===== src/rtl/pipe_pkg.sv =====
// -----------------------------------------------------------------------------
// pipe_pkg
//
// Shared definitions for the inter-stage pipeline registers of the five-stage
// CPU:
//   - bit positions of the control flags carried alongside each instruction
//   - default payload widths used by every pipeline register instance
//   - a packed struct describing one slice payload at the default widths
//   - a saturating increment helper for 32-bit performance counters
//
// No ports (package).
// -----------------------------------------------------------------------------
package pipe_pkg;

    // Control flag bit positions inside the ctrl vector.
    localparam int unsigned CTRL_REGWRITE = 0;
    localparam int unsigned CTRL_MEMTOREG = 1;
    localparam int unsigned CTRL_MEMREAD  = 2;
    localparam int unsigned CTRL_MEMWRITE = 3;

    // Default widths and depth limits for a pipeline register instance.
    localparam int unsigned DEF_DATA_W = 32;
    localparam int unsigned DEF_ADDR_W = 5;
    localparam int unsigned DEF_CTRL_W = 4;
    localparam int unsigned DEF_DEPTH  = 1;
    localparam int unsigned MAX_DEPTH  = 4;

    // Saturation value of the performance counters.
    localparam logic [31:0] CNT_MAX = 32'hFFFF_FFFF;

    // One slice payload at the default widths.
    typedef struct packed {
        logic                  valid;
        logic [DEF_CTRL_W-1:0] ctrl;
        logic [DEF_DATA_W-1:0] data0;
        logic [DEF_DATA_W-1:0] data1;
        logic [DEF_ADDR_W-1:0] waddr;
    } pipeSlice_t;

    // Increment cnt by one when inc is set, sticking at CNT_MAX.
    function automatic logic [31:0] satInc(input logic [31:0] cnt, input logic inc);
        return (inc && (cnt != CNT_MAX)) ? cnt + 32'd1 : cnt;
    endfunction

endpackage


===== src/rtl/pipe_stage_slice.sv =====
// -----------------------------------------------------------------------------
// pipe_stage_slice
//
// One register slice of an inter-stage pipeline register. Each rising clock
// edge applies, in priority order:
//   rst_i   : clear every field
//   flush_i : clear valid and ctrl, keep data0/data1/waddr
//   stall_i : hold every field
//   else    : load the upstream fields
// A loaded bubble (valid_i = 0) always stores ctrl = 0, so a bubble can never
// assert a write enable further down the pipe.
//
// Ports:
//   clk_i      in   1       clock, rising edge
//   rst_i      in   1       synchronous active-high reset
//   stall_i    in   1       hold this slice
//   flush_i    in   1       turn this slice into a bubble
//   valid_i    in   1       upstream valid
//   ctrl_i     in   CTRL_W  upstream control flags
//   data0_i    in   DATA_W  upstream data word 0
//   data1_i    in   DATA_W  upstream data word 1
//   waddr_i    in   ADDR_W  upstream register write address
//   valid_o    out  1       registered valid
//   ctrl_o     out  CTRL_W  registered control flags
//   data0_o    out  DATA_W  registered data word 0
//   data1_o    out  DATA_W  registered data word 1
//   waddr_o    out  ADDR_W  registered write address
// -----------------------------------------------------------------------------
module pipe_stage_slice
    import pipe_pkg::*;
#(
    parameter int unsigned DATA_W = DEF_DATA_W,
    parameter int unsigned ADDR_W = DEF_ADDR_W,
    parameter int unsigned CTRL_W = DEF_CTRL_W
) (
    input  logic              clk_i,
    input  logic              rst_i,
    input  logic              stall_i,
    input  logic              flush_i,
    input  logic              valid_i,
    input  logic [CTRL_W-1:0] ctrl_i,
    input  logic [DATA_W-1:0] data0_i,
    input  logic [DATA_W-1:0] data1_i,
    input  logic [ADDR_W-1:0] waddr_i,
    output logic              valid_o,
    output logic [CTRL_W-1:0] ctrl_o,
    output logic [DATA_W-1:0] data0_o,
    output logic [DATA_W-1:0] data1_o,
    output logic [ADDR_W-1:0] waddr_o
);

    // Payload at this instance's widths.
    typedef struct packed {
        logic              valid;
        logic [CTRL_W-1:0] ctrl;
        logic [DATA_W-1:0] data0;
        logic [DATA_W-1:0] data1;
        logic [ADDR_W-1:0] waddr;
    } payload_t;

    payload_t sliceQ;
    payload_t sliceD;

    always_comb begin
        sliceD = sliceQ;
        if (flush_i) begin
            // Bubble insertion: data and waddr are left as they were.
            sliceD.valid = 1'b0;
            sliceD.ctrl  = '0;
        end else if (!stall_i) begin
            sliceD.valid = valid_i;
            // Control kill: a bubble never carries live control flags.
            sliceD.ctrl  = valid_i ? ctrl_i : '0;
            // Data and address load even for bubbles.
            sliceD.data0 = data0_i;
            sliceD.data1 = data1_i;
            sliceD.waddr = waddr_i;
        end
    end

    always_ff @(posedge clk_i) begin
        if (rst_i) begin
            sliceQ <= '0;
        end else begin
            sliceQ <= sliceD;
        end
    end

    assign valid_o = sliceQ.valid;
    assign ctrl_o  = sliceQ.ctrl;
    assign data0_o = sliceQ.data0;
    assign data1_o = sliceQ.data1;
    assign waddr_o = sliceQ.waddr;

endmodule


===== src/rtl/pipe_stage_reg.sv =====
// -----------------------------------------------------------------------------
// pipe_stage_reg
//
// Parametrised inter-stage pipeline register (ID/EX, EX/MEM, MEM/WB). Carries a
// valid bit, a control-flag vector, two data words and a register write
// address through DEPTH (1..4) chained slices. All slices share the same
// per-cycle priority rst_i > flush_i > stall_i > advance. Outputs come straight
// from the last slice's flops; there is no combinational input-to-output path.
//
// Optional feature macro: PIPE_STAGE_PERF_EN
//   defined   : stall_cnt_o counts cycles with stall_i=1, flush_i=0 and the
//               last slice valid; flush_cnt_o counts cycles with flush_i=1 and
//               any slice valid. Both saturate at 32'hFFFF_FFFF and clear on
//               rst_i.
//   undefined : both counter outputs are tied to 0 and no counter flops exist.
//
// Ports:
//   clk_i        in   1       clock, rising edge
//   rst_i        in   1       synchronous active-high reset
//   stall_i      in   1       hold all slices
//   flush_i      in   1       turn all slices into bubbles (beats stall_i)
//   valid_i      in   1       upstream instruction valid
//   ctrl_i       in   CTRL_W  upstream control flags
//   data0_i      in   DATA_W  upstream data word 0
//   data1_i      in   DATA_W  upstream data word 1
//   waddr_i      in   ADDR_W  upstream register write address
//   valid_o      out  1       last-slice valid
//   ctrl_o       out  CTRL_W  last-slice control flags
//   data0_o      out  DATA_W  last-slice data word 0
//   data1_o      out  DATA_W  last-slice data word 1
//   waddr_o      out  ADDR_W  last-slice write address
//   stall_cnt_o  out  32      stall performance counter
//   flush_cnt_o  out  32      flush performance counter
// -----------------------------------------------------------------------------
module pipe_stage_reg
    import pipe_pkg::*;
#(
    parameter int unsigned DATA_W = DEF_DATA_W,
    parameter int unsigned ADDR_W = DEF_ADDR_W,
    parameter int unsigned CTRL_W = DEF_CTRL_W,
    parameter int unsigned DEPTH  = DEF_DEPTH    // legal range 1..MAX_DEPTH
) (
    input  logic              clk_i,
    input  logic              rst_i,
    input  logic              stall_i,
    input  logic              flush_i,
    input  logic              valid_i,
    input  logic [CTRL_W-1:0] ctrl_i,
    input  logic [DATA_W-1:0] data0_i,
    input  logic [DATA_W-1:0] data1_i,
    input  logic [ADDR_W-1:0] waddr_i,
    output logic              valid_o,
    output logic [CTRL_W-1:0] ctrl_o,
    output logic [DATA_W-1:0] data0_o,
    output logic [DATA_W-1:0] data1_o,
    output logic [ADDR_W-1:0] waddr_o,
    output logic [31:0]       stall_cnt_o,
    output logic [31:0]       flush_cnt_o
);

    // Chain element 0 is the upstream input, element k+1 is slice k's output.
    logic              validC [DEPTH+1];
    logic [CTRL_W-1:0] ctrlC  [DEPTH+1];
    logic [DATA_W-1:0] data0C [DEPTH+1];
    logic [DATA_W-1:0] data1C [DEPTH+1];
    logic [ADDR_W-1:0] waddrC [DEPTH+1];

    assign validC[0] = valid_i;
    assign ctrlC[0]  = ctrl_i;
    assign data0C[0] = data0_i;
    assign data1C[0] = data1_i;
    assign waddrC[0] = waddr_i;

    for (genvar k = 0; k < DEPTH; k++) begin : gSlice
        pipe_stage_slice #(
            .DATA_W (DATA_W),
            .ADDR_W (ADDR_W),
            .CTRL_W (CTRL_W)
        ) uSlice (
            .clk_i   (clk_i),
            .rst_i   (rst_i),
            .stall_i (stall_i),
            .flush_i (flush_i),
            .valid_i (validC[k]),
            .ctrl_i  (ctrlC[k]),
            .data0_i (data0C[k]),
            .data1_i (data1C[k]),
            .waddr_i (waddrC[k]),
            .valid_o (validC[k+1]),
            .ctrl_o  (ctrlC[k+1]),
            .data0_o (data0C[k+1]),
            .data1_o (data1C[k+1]),
            .waddr_o (waddrC[k+1])
        );
    end

    assign valid_o = validC[DEPTH];
    assign ctrl_o  = ctrlC[DEPTH];
    assign data0_o = data0C[DEPTH];
    assign data1_o = data1C[DEPTH];
    assign waddr_o = waddrC[DEPTH];

`ifdef PIPE_STAGE_PERF_EN
    logic [DEPTH-1:0] sliceValid;
    logic             anyValid;
    logic             stallInc;
    logic             flushInc;
    logic [31:0]      stallCntQ;
    logic [31:0]      stallCntD;
    logic [31:0]      flushCntQ;
    logic [31:0]      flushCntD;

    for (genvar k = 0; k < DEPTH; k++) begin : gSliceValid
        assign sliceValid[k] = validC[k+1];
    end

    assign anyValid = |sliceValid;

    // A stall only costs a cycle when there is a real instruction at the end.
    assign stallInc = stall_i && !flush_i && validC[DEPTH];
    // A flush is only interesting when it actually squashes something.
    assign flushInc = flush_i && anyValid;

    always_comb begin
        stallCntD = satInc(stallCntQ, stallInc);
        flushCntD = satInc(flushCntQ, flushInc);
    end

    always_ff @(posedge clk_i) begin
        if (rst_i) begin
            stallCntQ <= '0;
            flushCntQ <= '0;
        end else begin
            stallCntQ <= stallCntD;
            flushCntQ <= flushCntD;
        end
    end

    assign stall_cnt_o = stallCntQ;
    assign flush_cnt_o = flushCntQ;
`else
    assign stall_cnt_o = '0;
    assign flush_cnt_o = '0;
`endif

endmodule


===== config.mk =====
export PLATFORM = ihp-sg13g2
export DESIGN_NAME = pipe_stage_reg
export DESIGN_NICKNAME = d
export VERILOG_FILES = /design/src/rtl/pipe_pkg.sv /design/src/rtl/pipe_stage_slice.sv /design/src/rtl/pipe_stage_reg.sv
export SDC_FILE = /design/constraint.sdc
export NUM_CORES = 1
export LEC_CHECK = 0
export BUFFER_PORTS_ARGS = -buffer_cell sg13g2_buf_4
export CORE_UTILIZATION = 46
export DETAILED_ROUTE_END_ITERATION = 12
export PLACE_DENSITY = 0.87
export SYNTH_ARGS = -nofsm -noshare
export SYNTH_HDL_FRONTEND = slang
export SYNTH_HIERARCHICAL = 1
export SYNTH_SLANG_ARGS = --single-unit

===== constraint.sdc =====
create_clock -name clk_i -period 0.8 [get_ports clk_i]
set_input_delay 0.04 -clock clk_i [delete_from_list [all_inputs] [get_ports clk_i]]
set_output_delay 0.04 -clock clk_i [all_outputs]
set_load 0.03 [all_outputs]

==> load_flow_metrics.sql, run 1 <==
INSERT INTO impl_metrics (metric_group, metric, value, unit) VALUES
('clocking', 'max-clock-path-buffers', '2', ''),
('worst_hold_path', 'hold_path.class', 'in2reg', ''),
('floorplan', 'io-pin-count', '216', ''),
('synthesis', 'synthesis.instances', '384', ''),
('timing', 'max-slew-margin-rel', '0.9198', ''),
('worst_hold_path', 'hold_start', 'flush_i', ''),
('routing', 'drtIter0Drc', '208', ''),
('worst_setup_path', 'worst_path_required_time', '0.98', 'ns'),
('timing', 'timing.final.crit_share', '0.9243', ''),
('timing', 'fin_hold_ws', '0.05823', 'ns'),
('power_and_ir_drop', 'netSwitchingPower', '1.761', 'mW'),
('timing', 'tightest_slew', '0.2012', 'ns'),
('place', 'detailed_place.area', '9121', 'um2'),
('clocking', 'register_clock_pin_slew_on_the_reported_worst_setup_and_hold_paths', '0.03', 'ns'),
('layout', 'final_common_cell', 'buf_4', ''),
('power_and_ir_drop', 'static-leakage-power', '268.9', 'nW'),
('clocking', 'tritoncts_clock_tree', 'built', ''),
('place', 'detailed_place_hpwl', '13690', 'um'),
('global_route', 'grt_pass1_wl', '28860', 'um'),
('synthesis', 'synth_sequential_area_ratio', '0.5710', ''),
('routing', 'antenna_violating_nets_post_route', '0', ''),
('floorplan', 'core_area', '13280', 'um2'),
('global_route', 'antenna_violations_before_repair', '0', ''),
('clocking', 'cts.sink_count', '74', ''),
('layout', 'final_design_area_no_fill', '10810', 'um2'),
('worst_hold_path', 'min_path_cells', '5', ''),
('status', 'violated_checks', 'fanout limit', ''),
('worst_setup_path', 'worst_setup_path_end_kind', 'flip-flop', ''),
('layout', 'drive_gt1_frac', '0.2922', ''),
('power_and_ir_drop', 'p_int', '7.371', 'mW'),
('clocking', 'clockRootBuffer', 'buf_4', ''),
('routing', 'drt_wl_total', '19350', 'um'),
('global_route', 'grt_overflow', '0', ''),
('synthesis', 'postSynthAreaPerCell', '16.53', 'um2'),
('power_and_ir_drop', 'pwr-share-clk', '0.274', ''),
('power_and_ir_drop', 'vdd_drop_max', '11.61', 'mV'),
('floorplan', 'floorplan.tapcells', '0', ''),
('power_and_ir_drop', 'power.switching_fraction', '0.1928', ''),
('timing', 'max_freq', '1.352', 'GHz'),
('routing', 'detailedRoute.firstPassIterationCount', '4', ''),
('routing', 'drt_drc_violations_left', '0', ''),
('timing', 'final_setup_violations', '0', ''),
('timing', 'max_fanout_violation_count', '1', ''),
('worst_setup_path', 'worst_r2r_startpoint', 'gSlice[0].uSlice/ctrl_o[0]', ''),
('power_and_ir_drop', 'comb_power_share', '0.151', ''),
('layout', 'area_growth_syn_to_layout', '70.22', '%'),
('floorplan', 'effective_utilization_at_floorplan', '0.4780', ''),
('synthesis', 'yosys_most_used_dff', 'dfrbpq_1', ''),
('timing', 'fin_worst_skew', '0', 'ns'),
('global_route', 'grt_start_max_net_pins', '17', ''),
('power_and_ir_drop', 'pwr_density_cell', '845.1', 'nW/um2'),
('floorplan', 'floorplan.die.height', '152.5', 'um'),
('routing', 'routed_via_density', '4.694', ''),
('place', 'port-buffer-count', '151', ''),
('power_and_ir_drop', 'seq_power_share', '0.576', ''),
('worst_setup_path', 'ff2ff_path_depth', '2', ''),
('layout', 'antennaDiodeCount', '0', ''),
('timing', 'period_needed', '0.7395', 'ns'),
('status', 'outcome', 'finished with violations', ''),
('worst_setup_path', 'critPathArrivalTime', '0.92', 'ns'),
('layout', 'final_nets', '796', ''),
('clocking', 'ctsHtreeMaxLevel', '4', ''),
('global_route', 'global_route.usage.total', '0.1133', ''),
('timing', 'rsz0062_at_grt', 'false', ''),
('worst_setup_path', 'path_class', 'in2reg', ''),
('synthesis', 'synth.yosys.warnings', '4', ''),
('clocking', 'insertion_delay', '0.33', 'ns'),
('synthesis', 'synth_cell_types', '17', ''),
('worst_setup_path', 'critPathMaxFanout', '6', ''),
('routing', 'wire_per_inst', '26.80', 'um'),
('timing', 'report.final.hold_viol_count', '0', '');
## how the worst max path moves through the flow
stage                                   endpoint                          from  slack, ns  cells past startpoint
floorplan           gSlice[0].uSlice/data0_o[19]                       stall_i       0.19                      6
global placement    gSlice[0].uSlice/data1_o[17]                       stall_i      0.007                      6
detailed placement   gSlice[0].uSlice/waddr_o[1]                       stall_i      -0.12                      7
CTS                                  data0_o[26]  gSlice[0].uSlice/data0_o[26]       0.07                      1
global route          gSlice[0].uSlice/ctrl_o[0]                       stall_i      0.009                      5
finish                gSlice[0].uSlice/ctrl_o[0]                       stall_i       0.06                      5
## registers in the layout, indices dropped and copies added, names as in the netlist
| name | cells |
|---|---|
| gSlice.uSlice/data0_o | 32 |
| gSlice.uSlice/data1_o | 32 |
| gSlice.uSlice/waddr_o | 5 |
| gSlice.uSlice/ctrl_o | 4 |
| gSlice.uSlice/valid_o | 1 |
## per-layer routing
metal / vias to the layer above / routed length, um / track usage
Metal5: - / 0 / 0
Metal4: 0 / 374 / 0
Metal3: 77 / 7706 / 0.1583
Metal2: 1548 / 11270 / 0.3144
Metal1: 1764 / - / -
## power groups by stage
stage / Combinational, mW / Sequential (mW) / Clock [mW]
2_1_floorplan: 0.521 / 5.43 / 0
3_3_place_gp: 1.05 / 5.30 / 0
3_5_place_dp: 1.07 / 5.30 / 0
4_1_cts: 1.31 / 5.25 / 2.57
5_1_grt: 1.46 / 5.27 / 2.70
6_report: 1.38 / 5.26 / 2.50
## metrics by stage
step	util	setup WS, ns	TNS (ns)	std cells	total power [mW]
after floorplan	-	0.1856	0	520	5.948
after global placement	0.6857	0.006594	0	620	6.350
after detailed placement	0.6867	-0.1202	-1.865	622	6.373
after CTS	0.8134	0.06709	0	722	9.136
after global routing	0.8137	0.008929	0	722	9.421
final	0.8137	0.06053	0	722	9.133
## timing repair
item	CTS	global route
endpoints found under the setup margin	0	4
hold endpoints to repair	74	0
gates resized for setup	0	1
hold buffers	77	0
## kinds of logic (layout without fill, tap and decap cells)
| group | after synthesis | after routing | synth area share |
|---|---|---|---|
| AOI/OAI and AO/OA | 74 | 74 | 0.1154 |
| buffers and inverters | 88 | 290 | 0.1360 |
| other | 2 | 138 | 0.002286 |
| and+or+nand+nor | 146 | 146 | 0.1752 |
| DFF | 74 | 74 | 0.5710 |
## synthesized netlist by cell type, types with 2 or more instances
library cell	count	area, um2
buf_8	8	188.7
nand2_1	128	929.0
dfrbpq_1	74	3625
buf_2	6	54.43
buf_1	71	515.3
a21oi_2	10	145.2
nand2_2	10	108.9
a22oi_1	4	43.39
nor3_1	5	45.36
buf_16	2	90.72
a21oi_1	60	544.3
## critical path: stages
cell	delay, ns
buf_4	0.06
dlygate4sd3_1	0.46
nor2b_2	0.14
a22oi_1	0.10
nor3_1	0.12
## final cells by class
type | count | area [um2]
Clock inverter | 6 | 32.66
Fill cell | 481 | 2475
Sequential cell | 74 | 3625
Tie cell | 138 | 1002
Timing Repair Buffer | 267 | 3906
Multi-Input combinational cell | 220 | 1849
Clock buffer | 17 | 391.9
Power figures use the tool's default switching activity.
==> run 2, diff against run 1 <==
- CELL_PAD_IN_SITES_DETAIL_PLACEMENT: default -> 0
- CELL_PAD_IN_SITES_GLOBAL_PLACEMENT: default -> 1
- CORE_UTILIZATION: 46 -> 34
- PLACE_DENSITY: 0.87 -> 0.86
- REMOVE_ABC_BUFFERS: default -> 1
==> load_flow_metrics.sql, run 2 (synthesized netlist as in run 1, its figures left out) <==
INSERT INTO impl_metrics (metric_group, metric, value, unit) VALUES
('timing', 'fin_hold_ws', '0.03835', 'ns'),
('routing', 'antenna_violating_nets_post_route', '0', ''),
('timing', 'tightest_slew', '0.1914', 'ns'),
('worst_setup_path', 'setup.worst_path.start_class', 'input pin', ''),
('timing', 'final.setup.tns', '0', 'ns'),
('layout', 'drive_gt1_frac', '0.2902', ''),
('place', 'pre_cts_slack', '-0.3329', 'ns'),
('floorplan', 'io-pin-count', '216', ''),
('worst_setup_path', 'critPathMaxFanout', '8', ''),
('timing', 'fin_worst_skew', '0', 'ns'),
('floorplan', 'floorplan.tapcells', '0', ''),
('floorplan', 'die_area', '29460', 'um2'),
('run', 'maxCapViolations', '0', ''),
('layout', 'antennaDiodeCount', '0', ''),
('worst_setup_path', 'worst_path_required_time', '1.00', 'ns'),
('worst_setup_path', 'critPathArrivalTime', '0.93', 'ns'),
('clocking', 'tritoncts_clock_tree', 'built', ''),
('global_route', 'grt_overflow', '0', ''),
('power_and_ir_drop', 'design_power_total', '9.090', 'mW'),
('worst_setup_path', 'critical-path-max-stage-delay', '0.18', 'ns'),
('timing', 'timing.final.crit_share', '0.9135', ''),
('floorplan', 'effective_utilization_at_floorplan', '0.3520', ''),
('worst_setup_path', 'path_depth', '8', ''),
('worst_hold_path', 'hold_path.class', 'in2reg', ''),
('floorplan', 'floorplan.die.height', '171.6', 'um'),
('floorplan', 'num_rows', '35', ''),
('place', 'place.gp.congestion', '0.5654', ''),
('timing', 'timing.final.max_slew_violations', '0', ''),
('layout', 'final_common_cell', 'buf_4', ''),
('worst_setup_path', 'crit_path_cell_trace', 'buf_4, or2_1, buf_8, buf_8, buf_1, buf_2, nand2_1, a21oi_1', ''),
('routing', 'wire_per_inst', '23.37', 'um'),
('routing', 'drt_wl_total', '16990', 'um'),
('timing', 'max-slew-margin-rel', '0.9237', ''),
('global_route', 'global_route.usage.metal3', '0.1149', ''),
('worst_setup_path', 'critical_path_buf_inv_count', '5', ''),
('global_route', 'grt_start_max_net_pins', '17', ''),
('place', 'detailed_place_hpwl', '13190', 'um'),
('routing', 'drt_drc_violations_left', '0', ''),
('floorplan', 'floorplan_die_width', '171.6', 'um'),
('timing', 'report.final.hold_viol_count', '0', ''),
('status', 'violated_checks', 'fanout limit', ''),
('routing', 'routed_via_density', '4.446', ''),
('place', 'detailed_place.area', '9116', 'um2'),
('timing', 'setup_ws', '0.06924', 'ns'),
('timing', 'period_needed', '0.7308', 'ns'),
('layout', 'finalCoreUtilization', '0.5997', ''),
('status', 'outcome', 'finished with violations', ''),
('global_route', 'grt_pass1_wl', '25290', 'um'),
('global_route', 'number_of_global_route_vias_before_repair', '3534', ''),
('clocking', 'tritoncts.num_buffers', '17', ''),
('routing', 'detailedRoute.firstPassIterationCount', '6', ''),
('clocking', 'clockRootBuffer', 'buf_4', ''),
('routing', 'dr_total_vias', '3232', ''),
('clocking', 'insertion_delay', '0.33', 'ns'),
('routing', 'drtIter0Drc', '135', ''),
('layout', 'final_nets', '801', ''),
('floorplan', 'core_area', '18040', 'um2'),
('layout', 'area_growth_syn_to_layout', '70.36', '%'),
('timing', 'final_setup_violations', '0', ''),
('place', 'placed_cells', '626', ''),
('worst_hold_path', 'min_path_cells', '5', ''),
('clocking', 'max-clock-path-buffers', '2', ''),
('worst_setup_path', 'critPathMostFrequentCell', 'buf_8', ''),
('worst_setup_path', 'worst_setup_path_end_kind', 'flip-flop', ''),
('clocking', 'cts.sink_count', '74', ''),
('layout', 'fill_cells', '915', ''),
('power_and_ir_drop', 'static-leakage-power', '551.3', 'nW'),
('global_route', 'antenna_violations_before_repair', '0', ''),
('global_route', 'gr-usage-metal2', '0.2047', ''),
('worst_setup_path', 'ff2ff_path_depth', '2', ''),
('layout', 'final_design_area_no_fill', '10820', 'um2'),
('global_route', 'globalRoutemetal4Util', '0', ''),
('power_and_ir_drop', 'pwr_density_cell', '840.4', 'nW/um2'),
('worst_setup_path', 'critical-path-slowest-cell', 'buf_2', ''),
('timing', 'max_fanout_violation_count', '1', ''),
('global_route', 'global_route.usage.total', '0.07749', ''),
('power_and_ir_drop', 'vdd_drop_max', '12.52', 'mV'),
('clocking', 'register_clock_pin_slew_on_the_reported_worst_setup_and_hold_paths', '0.03', 'ns'),
('worst_setup_path', 'path_delay_family', 'buffers and inverters', ''),
('worst_setup_path', 'path_class', 'in2reg', ''),
('global_route', 'grt.busiest_layer', 'Metal2', ''),
('layout', 'fin_cells', '727', ''),
('place', 'port-buffer-count', '151', ''),
('timing', 'rsz0062_at_grt', 'false', ''),
('clocking', 'ctsHtreeMaxLevel', '4', ''),
('timing', 'max_freq', '1.368', 'GHz'),
('layout', 'most-common-layout-cells', '152 x buf_4, 128 x nand2_1, 78 x dlygate4sd3_1', '');
==> run 2: path summary, 6_finish.rpt <==
path,startpoint,to,slack [ns]
max reg2reg,gSlice[0].uSlice/ctrl_o[3],gSlice[0].uSlice/ctrl_o[3],0.27
max,stall_i,gSlice[0].uSlice/data1_o[27],0.07
min,flush_i,gSlice[0].uSlice/waddr_o[4],0.04
min reg2reg,gSlice[0].uSlice/data0_o[0],gSlice[0].uSlice/data0_o[0],0.30
==> run 2: what timing repair did <==
| item | CTS | global route |
|---|---|---|
| setup buffers | 0 | 0 |
| endpoints found under the setup margin | 0 | 7 |
| hold buffers | 78 | 0 |
| gates resized for setup | 0 | 1 |
| hold endpoints to repair | 74 | 0 |
==> run 2: final cells by class <==
cell class | instances | area [um2] | share of cell area
repair buffers | 272 | 3919 | 0.3624
flip-flops and latches | 74 | 3625 | 0.3352
multi-input cells | 220 | 1845 | 0.1706
tie cells | 138 | 1002 | 0.09260
clock buffers | 17 | 391.9 | 0.03624
clock inverters | 6 | 32.66 | 0.003020
==> run 2: power by group <==
| group | switching (mW) | internal, mW | total, mW |
|---|---|---|---|
| combinational | 0.688 | 0.648 | 1.34 |
| clock | 0.974 | 1.53 | 2.50 |
| sequential | 0.0576 | 5.19 | 5.25 |
==> run 2: worst min-delay path, delay by kind of cell <==
kind	cells	cell delay (ns)
simple gates	2	0.09
compound gates	1	0.05
buf+inv	2	0.16
==> run 2: routing by layer <==
metal	wire length, um	share of wire
Metal3	7020	0.41
Metal2	9856	0.58
Metal5	0	0
Metal4	115	0.0068
==> run 3, diff against run 2 <==
- CORE_MARGIN: default -> 20
==> load_flow_metrics.sql, run 3 (synthesized netlist as in run 1, its figures left out) <==
INSERT INTO impl_metrics (metric_group, metric, value, unit) VALUES
('floorplan', 'floorplan.die.height', '176.6', 'um'),
('layout', 'final_design_area_no_fill', '10780', 'um2'),
('status', 'outcome', 'finished with violations', ''),
('floorplan', 'floorplan_die_width', '176.6', 'um'),
('worst_setup_path', 'ff2ff_path_depth', '2', ''),
('timing', 'timing.final.crit_share', '0.9048', ''),
('layout', 'fill_cells', '909', ''),
('place', 'place.gp.congestion', '0.5893', ''),
('global_route', 'number_of_global_route_vias_before_repair', '3489', ''),
('timing', 'period_needed', '0.7238', 'ns'),
('routing', 'drt_drc_violations_left', '0', ''),
('clocking', 'insertion_delay', '0.33', 'ns'),
('routing', 'wire_per_inst', '24.37', 'um'),
('worst_setup_path', 'worst_setup_path_end_kind', 'flip-flop', ''),
('run', 'maxCapViolations', '0', ''),
('global_route', 'grt.busiest_layer', 'Metal2', ''),
('global_route', 'gr-usage-metal2', '0.2045', ''),
('routing', 'drt_wl_total', '17650', 'um'),
('global_route', 'grt_overflow', '0', ''),
('clocking', 'register_clock_pin_slew_on_the_reported_worst_setup_and_hold_paths', '0.03', 'ns'),
('clocking', 'cts.repair.resized', '0', ''),
('place', 'pre_cts_slack', '-0.03270', 'ns'),
('power_and_ir_drop', 'vdd_drop_max', '16.44', 'mV'),
('status', 'violated_checks', 'fanout limit', ''),
('power_and_ir_drop', 'static-leakage-power', '554.7', 'nW'),
('power_and_ir_drop', 'design_power_total', '9.100', 'mW'),
('global_route', 'grt_pass1_wl', '26040', 'um'),
('layout', 'antennaDiodeCount', '0', ''),
('worst_setup_path', 'path_class', 'in2reg', ''),
('timing', 'max-slew-margin-rel', '0.9085', ''),
('timing', 'report.final.hold_viol_count', '0', ''),
('clocking', 'tritoncts_clock_tree', 'built', ''),
('floorplan', 'effective_utilization_at_floorplan', '0.3520', ''),
('timing', 'fin_worst_skew', '0', 'ns'),
('routing', 'routed_via_density', '4.417', ''),
('timing', 'rsz0062_at_grt', 'false', ''),
('routing', 'detailedRoute.firstPassIterationCount', '4', ''),
('layout', 'area_growth_syn_to_layout', '69.76', '%'),
('place', 'detailed_place.area', '9079', 'um2'),
('timing', 'timing.final.max_slew_violations', '0', ''),
('layout', 'final_common_cell', 'buf_4', ''),
('floorplan', 'io-pin-count', '216', ''),
('layout', 'final_nets', '798', ''),
('clocking', 'cts.sink_count', '74', ''),
('worst_hold_path', 'hold_path.class', 'in2reg', ''),
('place', 'placed_cells', '623', ''),
('global_route', 'antenna_violations_before_repair', '0', ''),
('timing', 'setup_ws', '0.07616', 'ns'),
('timing', 'max_freq', '1.382', 'GHz'),
('layout', 'fin_cells', '724', ''),
('place', 'detailed_place_hpwl', '13680', 'um'),
('timing', 'final_setup_violations', '0', ''),
('worst_hold_path', 'hold_start', 'flush_i', ''),
('worst_setup_path', 'setup.worst_path.start_class', 'input pin', ''),
('clocking', 'max-clock-path-buffers', '2', ''),
('routing', 'drtIter0Drc', '106', ''),
('layout', 'finalCoreUtilization', '0.5976', ''),
('floorplan', 'floorplan.tapcells', '0', ''),
('clocking', 'clockRootBuffer', 'buf_4', ''),
('timing', 'fin_hold_ws', '0.04004', 'ns'),
('place', 'port-buffer-count', '151', ''),
('timing', 'max_fanout_violation_count', '1', ''),
('timing', 'final.setup.tns', '0', 'ns'),
('worst_setup_path', 'timing.reg2reg.setup_slack', '0.28', 'ns'),
('worst_setup_path', 'startpoint', 'valid_i', ''),
('layout', 'drive_gt1_frac', '0.2859', ''),
('timing', 'tightest_slew', '0.2294', 'ns'),
('worst_setup_path', 'worst_r2r_startpoint', 'gSlice[0].uSlice/ctrl_o[1]', ''),
('routing', 'dr_total_vias', '3198', ''),
('worst_setup_path', 'worst_path_required_time', '0.99', 'ns'),
('worst_hold_path', 'min_path_cells', '5', ''),
('clocking', 'ctsHtreeMaxLevel', '4', ''),
('floorplan', 'core_area', '18040', 'um2'),
('global_route', 'global_route.usage.metal3', '0.1128', ''),
('layout', 'most-common-layout-cells', '153 x buf_4, 128 x nand2_1, 78 x dlygate4sd3_1', ''),
('routing', 'antenna_violating_nets_post_route', '0', ''),
('global_route', 'global_route.usage.total', '0.07652', ''),
('global_route', 'grt_start_max_net_pins', '17', ''),
('floorplan', 'num_rows', '35', ''),
('power_and_ir_drop', 'pwr_density_cell', '844.3', 'nW/um2'),
('floorplan', 'die_area', '31200', 'um2'),
('global_route', 'globalRoutemetal4Util', '0', ''),
('worst_setup_path', 'critPathArrivalTime', '0.92', 'ns'),
('clocking', 'tritoncts.num_buffers', '17', ''),
('worst_setup_path', 'critPathMaxFanout', '5', '');
## run 3: cell types whose count changed in the layout (fill, tap and decap cells not counted)
cell,delta
buf_4,+1
buf_8,-1
buf_1,+1
buf_2,-4
## run 3: final timing paths
check	to
worst max-delay path	gSlice[0].uSlice/ctrl_o[1]
worst min-delay path	gSlice[0].uSlice/data1_o[6]
worst max register to register	gSlice[0].uSlice/ctrl_o[1]
worst min register to register	gSlice[0].uSlice/data0_o[5]
## run 3: critical path, cell delays in order
cell	delay, ns
dlygate4sd3_1	0.35
buf_4	0.09
nor2b_1	0.22
a22oi_1	0.12
nor3_1	0.10
## run 3: per-layer routing
| layer | wire, um | vias to the layer above |
|---|---|---|
| Metal1 | - | 1768 |
| Metal2 | 10260 | 1410 |
| Metal3 | 7313 | 20 |
| Metal4 | 68 | 0 |
| Metal5 | 0 | - |
## run 3: what timing repair did
item | CTS | global route
hold buffers | 78 | 0
setup buffers | 0 | 0
hold endpoints to repair | 74 | 0
## run 3: report_power, final
group / internal [mW] / total [mW] / switching, mW
Combinational: 0.642 / 1.34 / 0.695
Sequential: 5.19 / 5.25 / 0.0573
Clock: 1.53 / 2.51 / 0.985
Total: 7.36 / 9.10 / 1.74
## run 3: area by class of cell
type / instances / area (um2) / share of cell area
repair buffers: 269 / 3881 / 0.3601
clock buffers: 17 / 391.9 / 0.03636
clock inverters: 6 / 32.66 / 0.003030
tie cells: 138 / 1002 / 0.09293
multi-input cells: 220 / 1845 / 0.1712
flip-flops and latches: 74 / 3625 / 0.3364
